[src/rtl/arb_grant_xfer.sv]
// Grant-to-transfer stage: captures the granted port's payload on a one-hot arbiter grant and
// offers it on a single valid/ready master port, then pulses a one-cycle ack back to that port.
// Latency: grant -> m_valid_o 1 cycle; handshake -> ack_o 1 cycle; min capture spacing 4 cycles.
// Backpressure: payload is held while m_ready_i=0; req_mask_o closes the arbiter until IDLE.
//
// Ports:
//   clk_i, rst_ni      clock (rising edge) and asynchronous active-low reset
//   gnt_i              registered one-hot grant from the arbiter
//   data_i             per-port payloads, port k at [k*DATA_W +: DATA_W]
//   req_mask_o         request gate back to the arbiter (all 1s only in IDLE)
//   m_valid_o/m_ready_i/m_data_o/m_id_o   master payload interface
//   ack_o              one-hot completion pulse to the winning port
//   busy_o             transfer outstanding (SEND or ACK)
//   err_o              sticky: a multi-hot grant was observed in IDLE
//   xfer_cnt_o         completed-transfer count, wraps modulo 2^CNT_W

module arb_grant_xfer #(
    parameter int NUM_PORTS = 5,
    parameter int DATA_W    = 32,
    parameter int IDX_W     = $clog2(NUM_PORTS),
    parameter int CNT_W     = 16
) (
    input  logic                        clk_i,
    input  logic                        rst_ni,
    input  logic [NUM_PORTS-1:0]        gnt_i,
    input  logic [NUM_PORTS*DATA_W-1:0] data_i,
    output logic [NUM_PORTS-1:0]        req_mask_o,
    output logic                        m_valid_o,
    input  logic                        m_ready_i,
    output logic [DATA_W-1:0]           m_data_o,
    output logic [IDX_W-1:0]            m_id_o,
    output logic [NUM_PORTS-1:0]        ack_o,
    output logic                        busy_o,
    output logic                        err_o,
    output logic [CNT_W-1:0]            xfer_cnt_o
);

    typedef enum logic [1:0] {
        ST_IDLE = 2'd0,
        ST_SEND = 2'd1,
        ST_ACK  = 2'd2
    } state_t;

    state_t r_state;
    state_t w_state_nxt;

    logic                 r_valid;
    logic [DATA_W-1:0]    r_data;
    logic [IDX_W-1:0]     r_id;
    logic [NUM_PORTS-1:0] r_ack;
    logic                 r_busy;
    logic                 r_err;
    logic [CNT_W-1:0]     r_cnt;

    logic                 w_valid_nxt;
    logic [DATA_W-1:0]    w_data_nxt;
    logic [IDX_W-1:0]     w_id_nxt;
    logic [NUM_PORTS-1:0] w_ack_nxt;
    logic                 w_busy_nxt;
    logic                 w_err_nxt;
    logic [CNT_W-1:0]     w_cnt_nxt;

    // Grant decode: population count, encoded index and selected payload.
    // Index and payload are only meaningful when the grant is exactly one-hot.
    logic [IDX_W:0]       w_gnt_pop;
    logic [IDX_W-1:0]     w_gnt_idx;
    logic [DATA_W-1:0]    w_gnt_dat;
    logic                 w_gnt_onehot;
    logic                 w_gnt_multi;

    always_comb begin
        w_gnt_pop = '0;
        w_gnt_idx = '0;
        w_gnt_dat = '0;
        for (int k = 0; k < NUM_PORTS; k++) begin
            if (gnt_i[k]) begin
                w_gnt_pop = w_gnt_pop + (IDX_W+1)'(1);
                w_gnt_idx = IDX_W'(k);
                w_gnt_dat = data_i[k*DATA_W +: DATA_W];
            end
        end
    end

    assign w_gnt_onehot = (w_gnt_pop == (IDX_W+1)'(1));
    assign w_gnt_multi  = (w_gnt_pop >  (IDX_W+1)'(1));

    // Next-state and next-output decode.
    always_comb begin
        w_state_nxt = r_state;
        w_valid_nxt = r_valid;
        w_data_nxt  = r_data;
        w_id_nxt    = r_id;
        w_ack_nxt   = '0;
        w_busy_nxt  = r_busy;
        w_err_nxt   = r_err;
        w_cnt_nxt   = r_cnt;

        unique case (r_state)
            ST_IDLE: begin
                if (w_gnt_onehot) begin
                    w_data_nxt  = w_gnt_dat;
                    w_id_nxt    = w_gnt_idx;
                    w_valid_nxt = 1'b1;
                    w_busy_nxt  = 1'b1;
                    w_state_nxt = ST_SEND;
                end else if (w_gnt_multi) begin
                    w_err_nxt = 1'b1;
                end
            end
            ST_SEND: begin
                // gnt_i is deliberately not looked at here: the first SEND cycle
                // can carry a stale grant issued while the mask was still open.
                if (r_valid && m_ready_i) begin
                    w_valid_nxt = 1'b0;
                    for (int k = 0; k < NUM_PORTS; k++) begin
                        w_ack_nxt[k] = (IDX_W'(k) == r_id);
                    end
                    // Count lands together with the ack so both are visible in ACK.
                    w_cnt_nxt   = r_cnt + CNT_W'(1);
                    w_state_nxt = ST_ACK;
                end
            end
            ST_ACK: begin
                w_busy_nxt  = 1'b0;
                w_state_nxt = ST_IDLE;
            end
            default: begin
                w_valid_nxt = 1'b0;
                w_busy_nxt  = 1'b0;
                w_state_nxt = ST_IDLE;
            end
        endcase
    end

    always_ff @(posedge clk_i or negedge rst_ni) begin
        if (!rst_ni) begin
            r_state <= ST_IDLE;
            r_valid <= 1'b0;
            r_data  <= '0;
            r_id    <= '0;
            r_ack   <= '0;
            r_busy  <= 1'b0;
            r_err   <= 1'b0;
            r_cnt   <= '0;
        end else begin
            r_state <= w_state_nxt;
            r_valid <= w_valid_nxt;
            r_data  <= w_data_nxt;
            r_id    <= w_id_nxt;
            r_ack   <= w_ack_nxt;
            r_busy  <= w_busy_nxt;
            r_err   <= w_err_nxt;
            r_cnt   <= w_cnt_nxt;
        end
    end

    // Mask stays closed through ACK so the arbiter's registered grant is 0
    // in the first IDLE cycle after a transfer.
    assign req_mask_o = (r_state == ST_IDLE) ? {NUM_PORTS{1'b1}} : {NUM_PORTS{1'b0}};

    assign m_valid_o  = r_valid;
    assign m_data_o   = r_data;
    assign m_id_o     = r_id;
    assign ack_o      = r_ack;
    assign busy_o     = r_busy;
    assign err_o      = r_err;
    assign xfer_cnt_o = r_cnt;

endmodule

[config.mk]
export PLATFORM = ihp-sg13g2
export DESIGN_NAME = arb_grant_xfer
export DESIGN_NICKNAME = d
export VERILOG_FILES = /design/src/rtl/arb_grant_xfer.sv
export SDC_FILE = /design/constraint.sdc
export NUM_CORES = 1
export LEC_CHECK = 0
export BUFFER_PORTS_ARGS = -buffer_cell sg13g2_buf_4
export CAP_MARGIN = 10
export CORE_ASPECT_RATIO = 0.7
export CORE_MARGIN = 18
export CORE_UTILIZATION = 47
export CTS_BUF_LIST = sg13g2_buf_4 sg13g2_buf_8
export DETAILED_ROUTE_END_ITERATION = 8
export PLACE_DENSITY = 0.81
export SETUP_SLACK_MARGIN = 0.1
export SLEW_MARGIN = 20
export SYNTH_ARGS = -nofsm -noshare
export SYNTH_HDL_FRONTEND = slang
export SYNTH_SLANG_ARGS = --single-unit
[constraint.sdc]
create_clock -name clk_i -period 1.5 [get_ports clk_i]
set_input_delay 0.3 -clock clk_i [delete_from_list [all_inputs] [get_ports clk_i]]
set_output_delay 0.3 -clock clk_i [all_outputs]
set_load 0.05 [all_outputs]
### Word level (Yosys, flattened, before mapping)

Cells that the tools add are included.

* flip-flop bits (word level): 61
* input bits: 168
* output and inout bits: 64
* word-level logic and storage cells: 59

* $add $sub $neg: 5
* $lt $le $gt $ge: 1
* equal/unequal tests: 9
* mux-type cells: 24
* bitwise gates (word level): 3
* reductions and logical operators: 9

Operator list (count)
* 32-bit two-way mux: 5
* 16-bit by 1-bit adder with 16-bit output (second input constant): 1
* 4-bit by 1-bit adder with 4-bit output (second input constant): 4
* 4-bit two-way mux: 4
* 5-bit two-way mux: 3
* 3-bit two-way mux: 3
* 2-bit AND reduction: 4
* 2-bit by 3-bit == test with 1-bit output (first input constant): 2
* 3-bit AND reduction: 2
* 4-bit by 1-bit == test with 1-bit output (second input constant): 1
* 4-bit by 1-bit greater-than comparator with 1-bit output (second input constant): 1
* 1-bit two-way mux: 4
* 2-bit two-way mux: 2
* 2-bit inequality test (second input constant): 2
* 2-bit one-hot mux with 2 select lines: 1
* 1-bit by 3-bit == test with 1-bit output (first input constant): 1
* 3-bit == test (first input constant): 1
* 3-bit zero test: 1
* 1-bit NOT: 3
* 1-bit one-hot mux with 3 select lines: 1
* 2-bit by 1-bit == test with 1-bit output (second input constant): 1
* 2-bit == test (second input constant): 1
* 2-bit zero test: 1
* 1-bit one-hot mux with 2 select lines: 1
* 1-bit logical AND: 1

### Logic depth before layout (Yosys ltp)

Gate-level depths: netlist (run 1).

* depth after elaboration: 12
* mapped depth: 9
* depth with buffers taken out: 5

### Worst setup path before layout (run 1)

No wires, ideal clock.

* kind: reg-to-reg
* start: register r_valid (netlist: m_valid_o)
* end: register r_cnt[8] (netlist: xfer_cnt_o[8])
* setup time: 130 ps
* arrival time: 1168 ps
* required time: 1370 ps
* path slack: 202 ps
* cell stages (with the launch flop): 7
* buffers on the path: 1
* clock period less this slack: 1298 ps
* path through: dfrbpq_1 nand2_1 nor4_2 and2_1 buf_2 nand4_1 xnor2_1

* longest elaborated chain between the ends: 2

Ends and longest elaborated chain
* from (decl): line 47 `logic r_valid;`
* from (signal assigned): line 147 `r_valid <= w_valid_nxt;`
* 1-bit logical AND: line 113 `if (r_valid && m_ready_i) begin`
* 2-bit AND reduction (no line)
* to (signal assigned): line 153 `r_cnt <= w_cnt_nxt;`
* to (decl): line 53 `logic [CNT_W-1:0] r_cnt;`

No other way between the ends.
A chain may end at the register's enable or synchronous reset.

### Worst setup path after layout (run 1)

* start: register r_state[1]
* end: register r_cnt[8] (netlist: xfer_cnt_o[8])

* longest elaborated chain between the ends: 2

Ends and longest elaborated chain
* from (decl): line 44 `state_t r_state;`
* from (signal assigned): line 146 `r_state <= w_state_nxt;`
* 2-bit by 1-bit == test with 1-bit output: line 98 `unique case (r_state)`
* 2-bit AND reduction (no line)

No other way between the ends.

==> results of run 1 <==
[layout make-up]
class                           instances  area, um2  share of cell area [%]
Clock buffer                           17      401.0                   3.829
Inverter                                6      32.66                  0.3119
Clock inverter                          3      16.33                  0.1559
Timing Repair Buffer                  296       3863                   36.89
Multi-Input combinational cell        270       3172                   30.28
Sequential cell                        61       2988                   28.53
[worst max-delay path, stage by stage (launching register included)]
cell      delay [ns]
dfrbpq_1        0.21
nand2b_2        0.18
nor4_2          0.25
and2_1          0.23
nand4_1         0.16
xnor2_1         0.11
[stage by stage]
stage	utilization [%]	cell area [um2]	worst slack [ns]	cells	hold WS (ns)
2_1_floorplan	-	6565	0.2023	377	0.3245
3_3_place_gp	75.66	10060	0.1202	633	0.2739
3_5_place_dp	75.66	10060	0.06962	633	0.2787
4_1_cts	78.80	10470	0.2450	653	0.2844
5_1_grt	78.80	10470	0.1482	653	0.2713
6_report	78.80	10470	0.2396	653	0.2838
[registers in the layout, indices dropped and copies added, names as in the netlist]
| signal | count |
|---|---|
| busy_o | 1 |
| r_state | 2 |
| ack_o | 5 |
| m_data_o | 32 |
| xfer_cnt_o | 16 |
| err_o | 1 |
| m_valid_o | 1 |
| m_id_o | 3 |
[cell usage in the layout (no fill, tap or decap), drive strengths merged]
cell	instances
nand2	10
nor4	3
xnor2	11
o21ai	36
buf	313
a221oi	32
a21oi	7
or3	1
nand3	4
nor2b	2
and4	2
nand2b	36
dfrbpq	61
xor2	6
nor2	7
mux2	34
nor3	35
inv	9
or2	4
nand4	2
a21o	32
and2	3
a22oi	1
and3	2
[per-layer routing]
layer,routed length [um],track usage [%],vias to the layer above,part of all wire (%)
Metal1,-,-,1975,-
Metal2,9718,25.58,1750,47
Metal3,10300,20.61,72,50
Metal4,457,0.2320,0,2.2
Metal5,0,0,-,0
[where the power goes]
group	switching (mW)	internal, mW
Combinational	0.191	0.305
Clock	0.454	0.827
Sequential	0.000635	2.19
[worst paths after layout]
path                                            start                    endpoint  slack [ns]  depth (start not counted)
min in group asynchronous                      rst_ni   xfer_cnt_o[7]$_DFFE_PN0P_        0.29                          1
max reg2reg                    r_state[1]$_DFFE_PN0P_   xfer_cnt_o[8]$_DFFE_PN0P_        0.24                          5
max in group asynchronous                      rst_ni       m_valid_o$_DFFE_PN0P_        0.84                          3
min reg2reg                xfer_cnt_o[15]$_DFFE_PN0P_  xfer_cnt_o[15]$_DFFE_PN0P_        0.28                          1
max                            r_state[1]$_DFFE_PN0P_   xfer_cnt_o[8]$_DFFE_PN0P_        0.24                          5
min                        xfer_cnt_o[15]$_DFFE_PN0P_  xfer_cnt_o[15]$_DFFE_PN0P_        0.28                          1
[kinds of logic after synthesis]
kind of cell	after synthesis
AND/OR/NAND/NOR	111
XOR/XNOR	17
AO/OA/AOI/OAI	108
buffers and inverters	46
multiplexers	34
flip-flops	61
==> impl_metrics.ini, run 1 <==
[outcome]
status = complete, but fails checks
violations = fanout limit

[placement]
dp_hpwl_mm = 17.76
place_congestion = 0.6097
io_buffers = 231

[routing]
wl_mm = 20.47
vias = 3797
drt_iter0_drc = 267
drtPass1Iterations = 4
vias_per_cell = 5.815
wire_per_inst_um = 31.35
drtAntennaViolNets = 0
drc_errors = 0

[yosys]
synth_area_um2 = 6564
synthXorXnorAreaFrac_pct = 3.759
synth_most_common_cell = dfrbpq_1
synth_compound_area_share_pct = 19.46
yosysSeqAreaShare_pct = 45.52
ys_top_cells_by_area = dfrbpq_1, mux2_1, a221oi_1
syn_area_per_cell_um2 = 17.41
synth.distinct_cells = 31
synth_mux_area_share_pct = 9.398
synthCells = 377
synth_warnings = 1
synth_top_area_share_pct = 45.52
yosysTopAreaCell = dfrbpq_1
synth_ff_type = dfrbpq_1
yosys.area_share.simple_pct = 15.70
yosys-top-cells-count = dfrbpq_1, o21ai_1, nand2b_1, mux2_1, nor3_1
syn-num-nets = 545
synth_comb_area_leader = compound AO/OA/AOI/OAI gates
synth-seq-cells = 61

[power]
power.total_mw = 3.968
ir_drop_v = 0.008267
power_leakage_nw = 280.6
power_density_nw_per_um2 = 378.9

[timing]
drv_fanout = 1
worstMarginPinSlew_ns = 0.2699
min_period_ns = 1.260
post-route-period-util_pct = 84.03
tns_ns = 0
clock.fmax_ghz = 0.7934
finalHoldViolations = 0
setup_viol = 0
slew_violations = 0
maxSlewHeadroom_pct = 89.24
clock-skew-final_ns = 0.005887
rsz0062_at_grt = false

[setup_path]
crit_type = reg2reg
worstPathRequired_ns = 1.61
cp-start-kind = flop
arrival_ns = 1.37
path_max_fanout = 6
end_kind = flop

[worst_hold_path]
hp-class = reg2reg

[grt]
grt_first_pass_wirelength_mm = 30.12
gr-total-overflow = 0
antenna_found_initial = 0
grt_max_degree = 17
grt_pass1_vias = 4132
grt_use_total_pct = 11.47

[clock_network]
htreeDepth = 4
postCtsHoldBufs = 0
clock-sinks = 61
ctsResizeCount = 0
root_buffer = buf_8
post-cts-setup-buffers = 0
numCtsBuffers = 17
clk_pin_slew_worst_paths_ns = 0.03
tritoncts = done
clock_latency_ns = 0.22
cts_max_path_buffers = 2

[floorplan]
fp.dieW_um = 177.3
fp-row-count = 25
start_util_pct = 49.39
pin_count = 232
dieArea_um2 = 23910
core_area_um2 = 13290
die_h_um = 134.9
taps = 0

[cells_and_area]
fin_nets = 820
syn_to_final_growth_pct = 59.54
layout-drive-gt1-share_pct = 40.12
fillers = 546
diodes = 0

[job]
cap_viol_max_count = 0
Power figures use the tool's default switching activity.
==> run 2, diff against run 1 <==
Settings changed: ABC_AREA set to 1, CORE_UTILIZATION 47 to 48, PLACE_DENSITY 0.81 to 0.82.
Clock period 1.5 ns to 1.2 ns, I/O delays scaled along.
==> run 2 against run 1 <==
Compared with the run above: the run ends with fanout limit, setup timing unresolved; sequential share of layout area down 3.4 points; synthesized area grew 3.8%; routed wire length grew 43%; critical endpoint is now xfer_cnt_o[12]$_DFFE_PN0P_; largest cell class unchanged.
==> impl_metrics.ini, run 2 <==
[outcome]
status = complete, but fails checks
violations = fanout limit, setup timing

[floorplan]
dieArea_um2 = 24200
fp.dieW_um = 178.4
fp-row-count = 26
core_area_um2 = 13960
die_h_um = 135.7
start_util_pct = 48.78
pin_count = 232
taps = 0

[timing]
slew_violations = 0
rsz0062_at_grt = true
clock.fmax_ghz = 0.6526
min_period_ns = 1.532
worstMarginPinSlew_ns = 0.2793
fin_hold_ws_ns = 0.2214
setup_viol = 43
finalHoldViolations = 0
tns_ns = -8.111
fin_ws_ns = -0.3324
drv_fanout = 1
maxSlewHeadroom_pct = 88.86
post-route-period-util_pct = 127.7
clock-skew-final_ns = 0.006402

[setup_path]
r2r_slack_ns = -0.33
arrival_ns = 1.62
cp-start-kind = flop
crit_end = xfer_cnt_o[12]$_DFFE_PN0P_
critPathTopFamily = simple AND/OR/NAND/NOR gates
reg2reg_depth = 10
r2r-end = xfer_cnt_o[12]$_DFFE_PN0P_
slowest_stage = nand4_1
cp_slowest_stage_delay_ns = 0.19
end_kind = flop
timing.rr.start = xfer_cnt_o[3]$_DFFE_PN0P_
cp-startpoint = xfer_cnt_o[3]$_DFFE_PN0P_
path_max_fanout = 2
worstPathRequired_ns = 1.29
crit_type = reg2reg
crit_cells = 10
path_cells = nand2_2 > nor2_2 > nand4_1 > nor3_2 > nand3_1 > buf_2 > buf_1 > buf_2 > nor3_2 > xnor2_1
critPathBufInv = 3

[cells_and_area]
mostFrequentLayoutCell = buf_4
fin_cells = 826
fillers = 423
fin_nets = 981
multi_input_area_um2 = 3224
postLayoutCellArea_um2 = 11950
diodes = 0
largest_register_ffs = 32
mostFrequentLayoutCells = buf_4, nand3_1, o21ai_1
layout-drive-gt1-share_pct = 42.62
syn_to_final_growth_pct = 75.39
utilization_pct = 85.55
seqCellArea_um2 = 3001

[job]
cap_viol_max_count = 0

[yosys]
yosys-top-cells-count = nand2_1, nand3_1, o21ai_1, dfrbpq_1, inv_1
synth_ff_type = dfrbpq_1
synth_most_common_cell = nand2_1
synth-seq-cells = 61
synthCells = 492
syn-num-nets = 660
synthXorXnorAreaFrac_pct = 3.410
ys_top_cells_by_area = dfrbpq_1, nand3_1, nand2_1
synth.distinct_cells = 23
synth_compound_area_share_pct = 19.11
syn_area_per_cell_um2 = 13.84
synth_warnings = 1
yosys.area_share.simple_pct = 22.62
yosysSeqAreaShare_pct = 43.88
synth_mux_area_share_pct = 0
synth_top_area_share_pct = 43.88
synth_comb_area_leader = simple AND/OR/NAND/NOR gates
synth_area_um2 = 6811
yosysTopAreaCell = dfrbpq_1

[routing]
drtAntennaViolNets = 0
wl_mm = 29.22
wire_per_inst_um = 35.37
drc_errors = 0
vias = 5332
drt_iter0_drc = 703
drtPass1Iterations = 6
vias_per_cell = 6.455

[power]
power.total_mw = 10.28
ir_drop_v = 0.02688
power_density_nw_per_um2 = 860.2
power_leakage_nw = 277.5

[placement]
preCtsSetupSlack_ns = -0.1976
place_area_um2 = 10700
place_congestion = 0.6128
dpl.cell_count = 774
io_buffers = 231
dp_hpwl_mm = 19.63

[clock_network]
tritoncts = done
cts_max_path_buffers = 2
clock-sinks = 61
postCtsHoldBufs = 0
root_buffer = buf_8
clock_latency_ns = 0.23
htreeDepth = 4
numCtsBuffers = 17
clk_pin_slew_worst_paths_ns = 0.03

[grt]
antenna_found_initial = 0
grt_first_pass_wirelength_mm = 37.58
gr-total-overflow = 0
grt_pass1_vias = 4879
grt_use_total_pct = 14.16
grt_max_degree = 17

[worst_hold_path]
hp-class = in2async
[run 2: changes by cell type in the layout (fill, tap and decap cells not counted), moves of 32 or more]
| cell | previous run | this run |
|---|---|---|
| nand3_1 | 4 | 69 |
| inv_1 | 9 | 63 |
| nand2_1 | 10 | 60 |
| mux2_1 | 34 | 0 |
| a21o_1 | 32 | 0 |
| a221oi_1 | 32 | 0 |
| a22oi_1 | 1 | 33 |
| nand2b_1 | 35 | 3 |
| o21ai_1 | 36 | 68 |
[run 2: cell type report]
type                    count  share of cell area, %
clock buffers              17                  3.357
clock inverters            15                 0.6835
inverters                  50                  2.309
multi-input cells         339                  26.99
flip-flops and latches     61                  25.12
repair buffers            344                  41.54
[run 2: kinds of logic (layout without fill, tap and decap cells)]
group,after synthesis,in the layout
AND/OR/NAND/NOR,186,186
buffers and inverters,92,426
XOR/XNOR,16,16
AO/OA/AOI/OAI,137,137
flip-flops,61,61
[run 2: routing by layer]
layer | GRT usage (%) | up-vias | wire length (um)
Metal2 | 36.73 | 2566 | 14230
Metal3 | 20.95 | 387 | 12140
Metal1 | - | 2368 | -
Metal4 | 1.035 | 11 | 2744
Metal5 | 0 | - | 101
[run 2: how the worst min path moves through the flow]
stage                                     from                    endpoint  slack [ns]  depth (start not counted)
floorplan               r_state[1]$_DFFE_PN0P_          busy_o$_DFFE_PN0P_        0.28                          1
global placement    xfer_cnt_o[15]$_DFFE_PN0P_  xfer_cnt_o[15]$_DFFE_PN0P_        0.27                          1
detailed placement     m_data_o[7]$_DFFE_PN0P_     m_data_o[7]$_DFFE_PN0P_        0.28                          2
CTS                                     rst_ni       m_id_o[1]$_DFFE_PN0P_        0.21                          1
global route                            rst_ni       m_id_o[1]$_DFFE_PN0P_        0.20                          1
finish                                  rst_ni           err_o$_DFFE_PN0P_        0.22                          1
[run 2: where the power goes]
group | switching [mW] | internal, mW
Sequential | 0.409 | 3.73
Combinational | 2.56 | 1.79
Clock | 0.716 | 1.07
[run 2: what timing repair did]
action,CTS,global route
pin swaps,37,10
gates resized for setup,54,20
setup buffers,7,13
cloned,0,0
setup endpoints to repair,45,52
==> run 3, diff against run 2 <==
Settings changed: MAX_ROUTING_LAYER set to Metal4.
==> run 3 against run 2 <==
Compared with the run above: critical endpoint is now m_id_o[2]$_DFFE_PN0P_; clock-buffer cell count did not move; power decreased by 0.66%; utilization up 0.27 points; routed wire length shrank 3.9%; largest power group unchanged; die area is the same; the flow still finishes with violations (fanout limit, setup timing); final cell count increased by 0.12%; sequential cell count did not move; sequential share of layout area shrank 0.080 points; design area is 0.32% higher; first-iteration DRC count decreased by 19%; register-to-register slack better by 0.08 ns.
==> impl_metrics.ini, run 3 (same netlist as run 2, synthesis figures left out) <==
[outcome]
status = complete, but fails checks
violations = fanout limit, setup timing

[timing]
post-route-period-util_pct = 127.6
worstMarginPinSlew_ns = 0.2456
finalHoldViolations = 0
fin_ws_ns = -0.3311
rsz0062_at_grt = true
clock.fmax_ghz = 0.6531
setup_viol = 44
drv_fanout = 1
min_period_ns = 1.531
tns_ns = -10.38
slew_violations = 0
clock-skew-final_ns = 0.007074
maxSlewHeadroom_pct = 90.20

[routing]
vias = 5319
wl_mm = 28.07
drc_errors = 0
wire_per_inst_um = 33.94
drt_iter0_drc = 567
drtAntennaViolNets = 0
vias_per_cell = 6.432
drtPass1Iterations = 5

[power]
power_leakage_nw = 280.5
p_comb_share_pct = 42.5
seqPwrFrac_pct = 40.4
ir_drop_v = 0.06178
p_switching_mw = 3.599
p_int_mw = 6.609
p_sw_share_pct = 35.25
power_density_nw_per_um2 = 851.8
pwr-share-clk_pct = 17.2

[placement]
dp_hpwl_mm = 19.63
dpl.cell_count = 774
io_buffers = 231
place_congestion = 0.7729

[setup_path]
r2r_slack_ns = -0.25
arrival_ns = 1.64
reg2reg_depth = 10
worstPathRequired_ns = 1.31
path_max_fanout = 6
timing.rr.start = xfer_cnt_o[0]$_DFFE_PN0P_
r2r-end = xfer_cnt_o[12]$_DFFE_PN0P_
end_kind = flop
crit_type = in2reg
crit_end = m_id_o[2]$_DFFE_PN0P_
crit_cells = 13
cp-startpoint = gnt_i[0]
cp-start-kind = input port
critPathTopFamily = buffers and inverters
critPathBufInv = 5
path_cells = buf_16 > xnor2_1 > xnor2_1 > buf_1 > nand2_1 > nand3_1 > o21ai_1 > nand2_2 > buf_2 > buf_8 > nor2_2 > buf_1 > a21oi_2
slowest_stage = o21ai_1
cp_slowest_stage_delay_ns = 0.21

[cells_and_area]
largest_register_ffs = 32
utilization_pct = 85.82
layout-drive-gt1-share_pct = 42.93
mostFrequentLayoutCell = buf_4
diodes = 0
fin_nets = 982
syn_to_final_growth_pct = 75.95
mostFrequentLayoutCells = buf_4, nand3_1, o21ai_1
fin_cells = 827

[grt]
grt_pass1_vias = 4909
grt_first_pass_wirelength_mm = 37.76
grt_max_degree = 17
antenna_found_initial = 0
grt_use_total_pct = 19.72
gr-total-overflow = 0

[job]
cap_viol_max_count = 0

[worst_hold_path]
hp-class = in2async

[clock_network]
htreeDepth = 4
clk_pin_slew_worst_paths_ns = 0.03
tritoncts = done
clock-sinks = 61
postCtsHoldBufs = 0
numCtsBuffers = 17
root_buffer = buf_8
clock_latency_ns = 0.23
cts_max_path_buffers = 2

[floorplan]
die_h_um = 135.7
fp.dieW_um = 178.4
fp-row-count = 26
pin_count = 232
dieArea_um2 = 24200
taps = 0
core_area_um2 = 13960
start_util_pct = 48.78
[run 3: cell types whose count changed in the layout (fill, tap and decap cells not counted)]
cell and change:
buf_2 +1, buf_16 +1, nand2_2 +2, buf_8 -1, nand2_1 -2
[run 3: worst min path at each step]
stage | to | start | cells after the start | slack [ns]
global placement | xfer_cnt_o[15]$_DFFE_PN0P_ | xfer_cnt_o[15]$_DFFE_PN0P_ | 1 | 0.27
CTS | m_id_o[1]$_DFFE_PN0P_ | rst_ni | 1 | 0.21
floorplan | busy_o$_DFFE_PN0P_ | r_state[1]$_DFFE_PN0P_ | 1 | 0.28
global route | m_id_o[0]$_DFFE_PN0P_ | rst_ni | 1 | 0.20
finish | m_id_o[0]$_DFFE_PN0P_ | rst_ni | 1 | 0.22
detailed placement | m_data_o[7]$_DFFE_PN0P_ | m_data_o[7]$_DFFE_PN0P_ | 2 | 0.28
[run 3: what timing repair did]
| item | in CTS | in global routing |
|---|---|---|
| pin swaps | 37 | 11 |
| setup buffers | 7 | 14 |
| endpoints found under the setup margin | 45 | 54 |
| resized for setup | 54 | 25 |
[run 3: layout make-up]
class | instances | area [um2]
clock inverters | 15 | 81.65
clock buffers | 17 | 401.0
inverters | 50 | 275.8
fillers | 407 | 1980
flip-flops and latches | 61 | 3001
multi-input cells | 339 | 3231
repair buffers | 345 | 4993
[run 3: through the flow]
step / total power, mW / hold WS, ns / worst slack [ns] / area [um2]
3_3_place_gp: 7.687 / 0.2736 / -0.1601 / 10700
5_1_grt: 10.53 / 0.1977 / -0.3700 / 11980
3_5_place_dp: 7.777 / 0.2842 / -0.1976 / 10700
2_1_floorplan: 6.079 / 0.2803 / -0.05799 / 6911
6_report: 10.21 / 0.2222 / -0.3311 / 11980
4_1_cts: 9.806 / 0.2142 / -0.08959 / 11670
[run 3: worst register-to-register path, delay by kind of cell (launching register included)]
family                 cells  stage delay (ns)
AND/OR/NAND/NOR            6             0.76
flip-flops                 1             0.19
buffers and inverters      3             0.27
XOR/XNOR                   1             0.11
[run 3: metal layers]
layer / vias up / routed length, um / track usage (%)
Metal2: 2512 / 13180 / 37.06
Metal3: 436 / 11980 / 21.01
Metal5: - / 0 / -
Metal1: 2371 / - / -
Metal4: 0 / 2909 / 0.6710
[run 3: power by group through the flow]
stage	Combinational (mW)	Sequential [mW]	Clock (mW)
floorplan	0.980	5.10	0
global placement	3.65	4.04	0
detailed placement	3.72	4.05	0
CTS	4.04	4.07	1.69
global route	4.52	4.16	1.85
finish	4.34	4.12	1.75
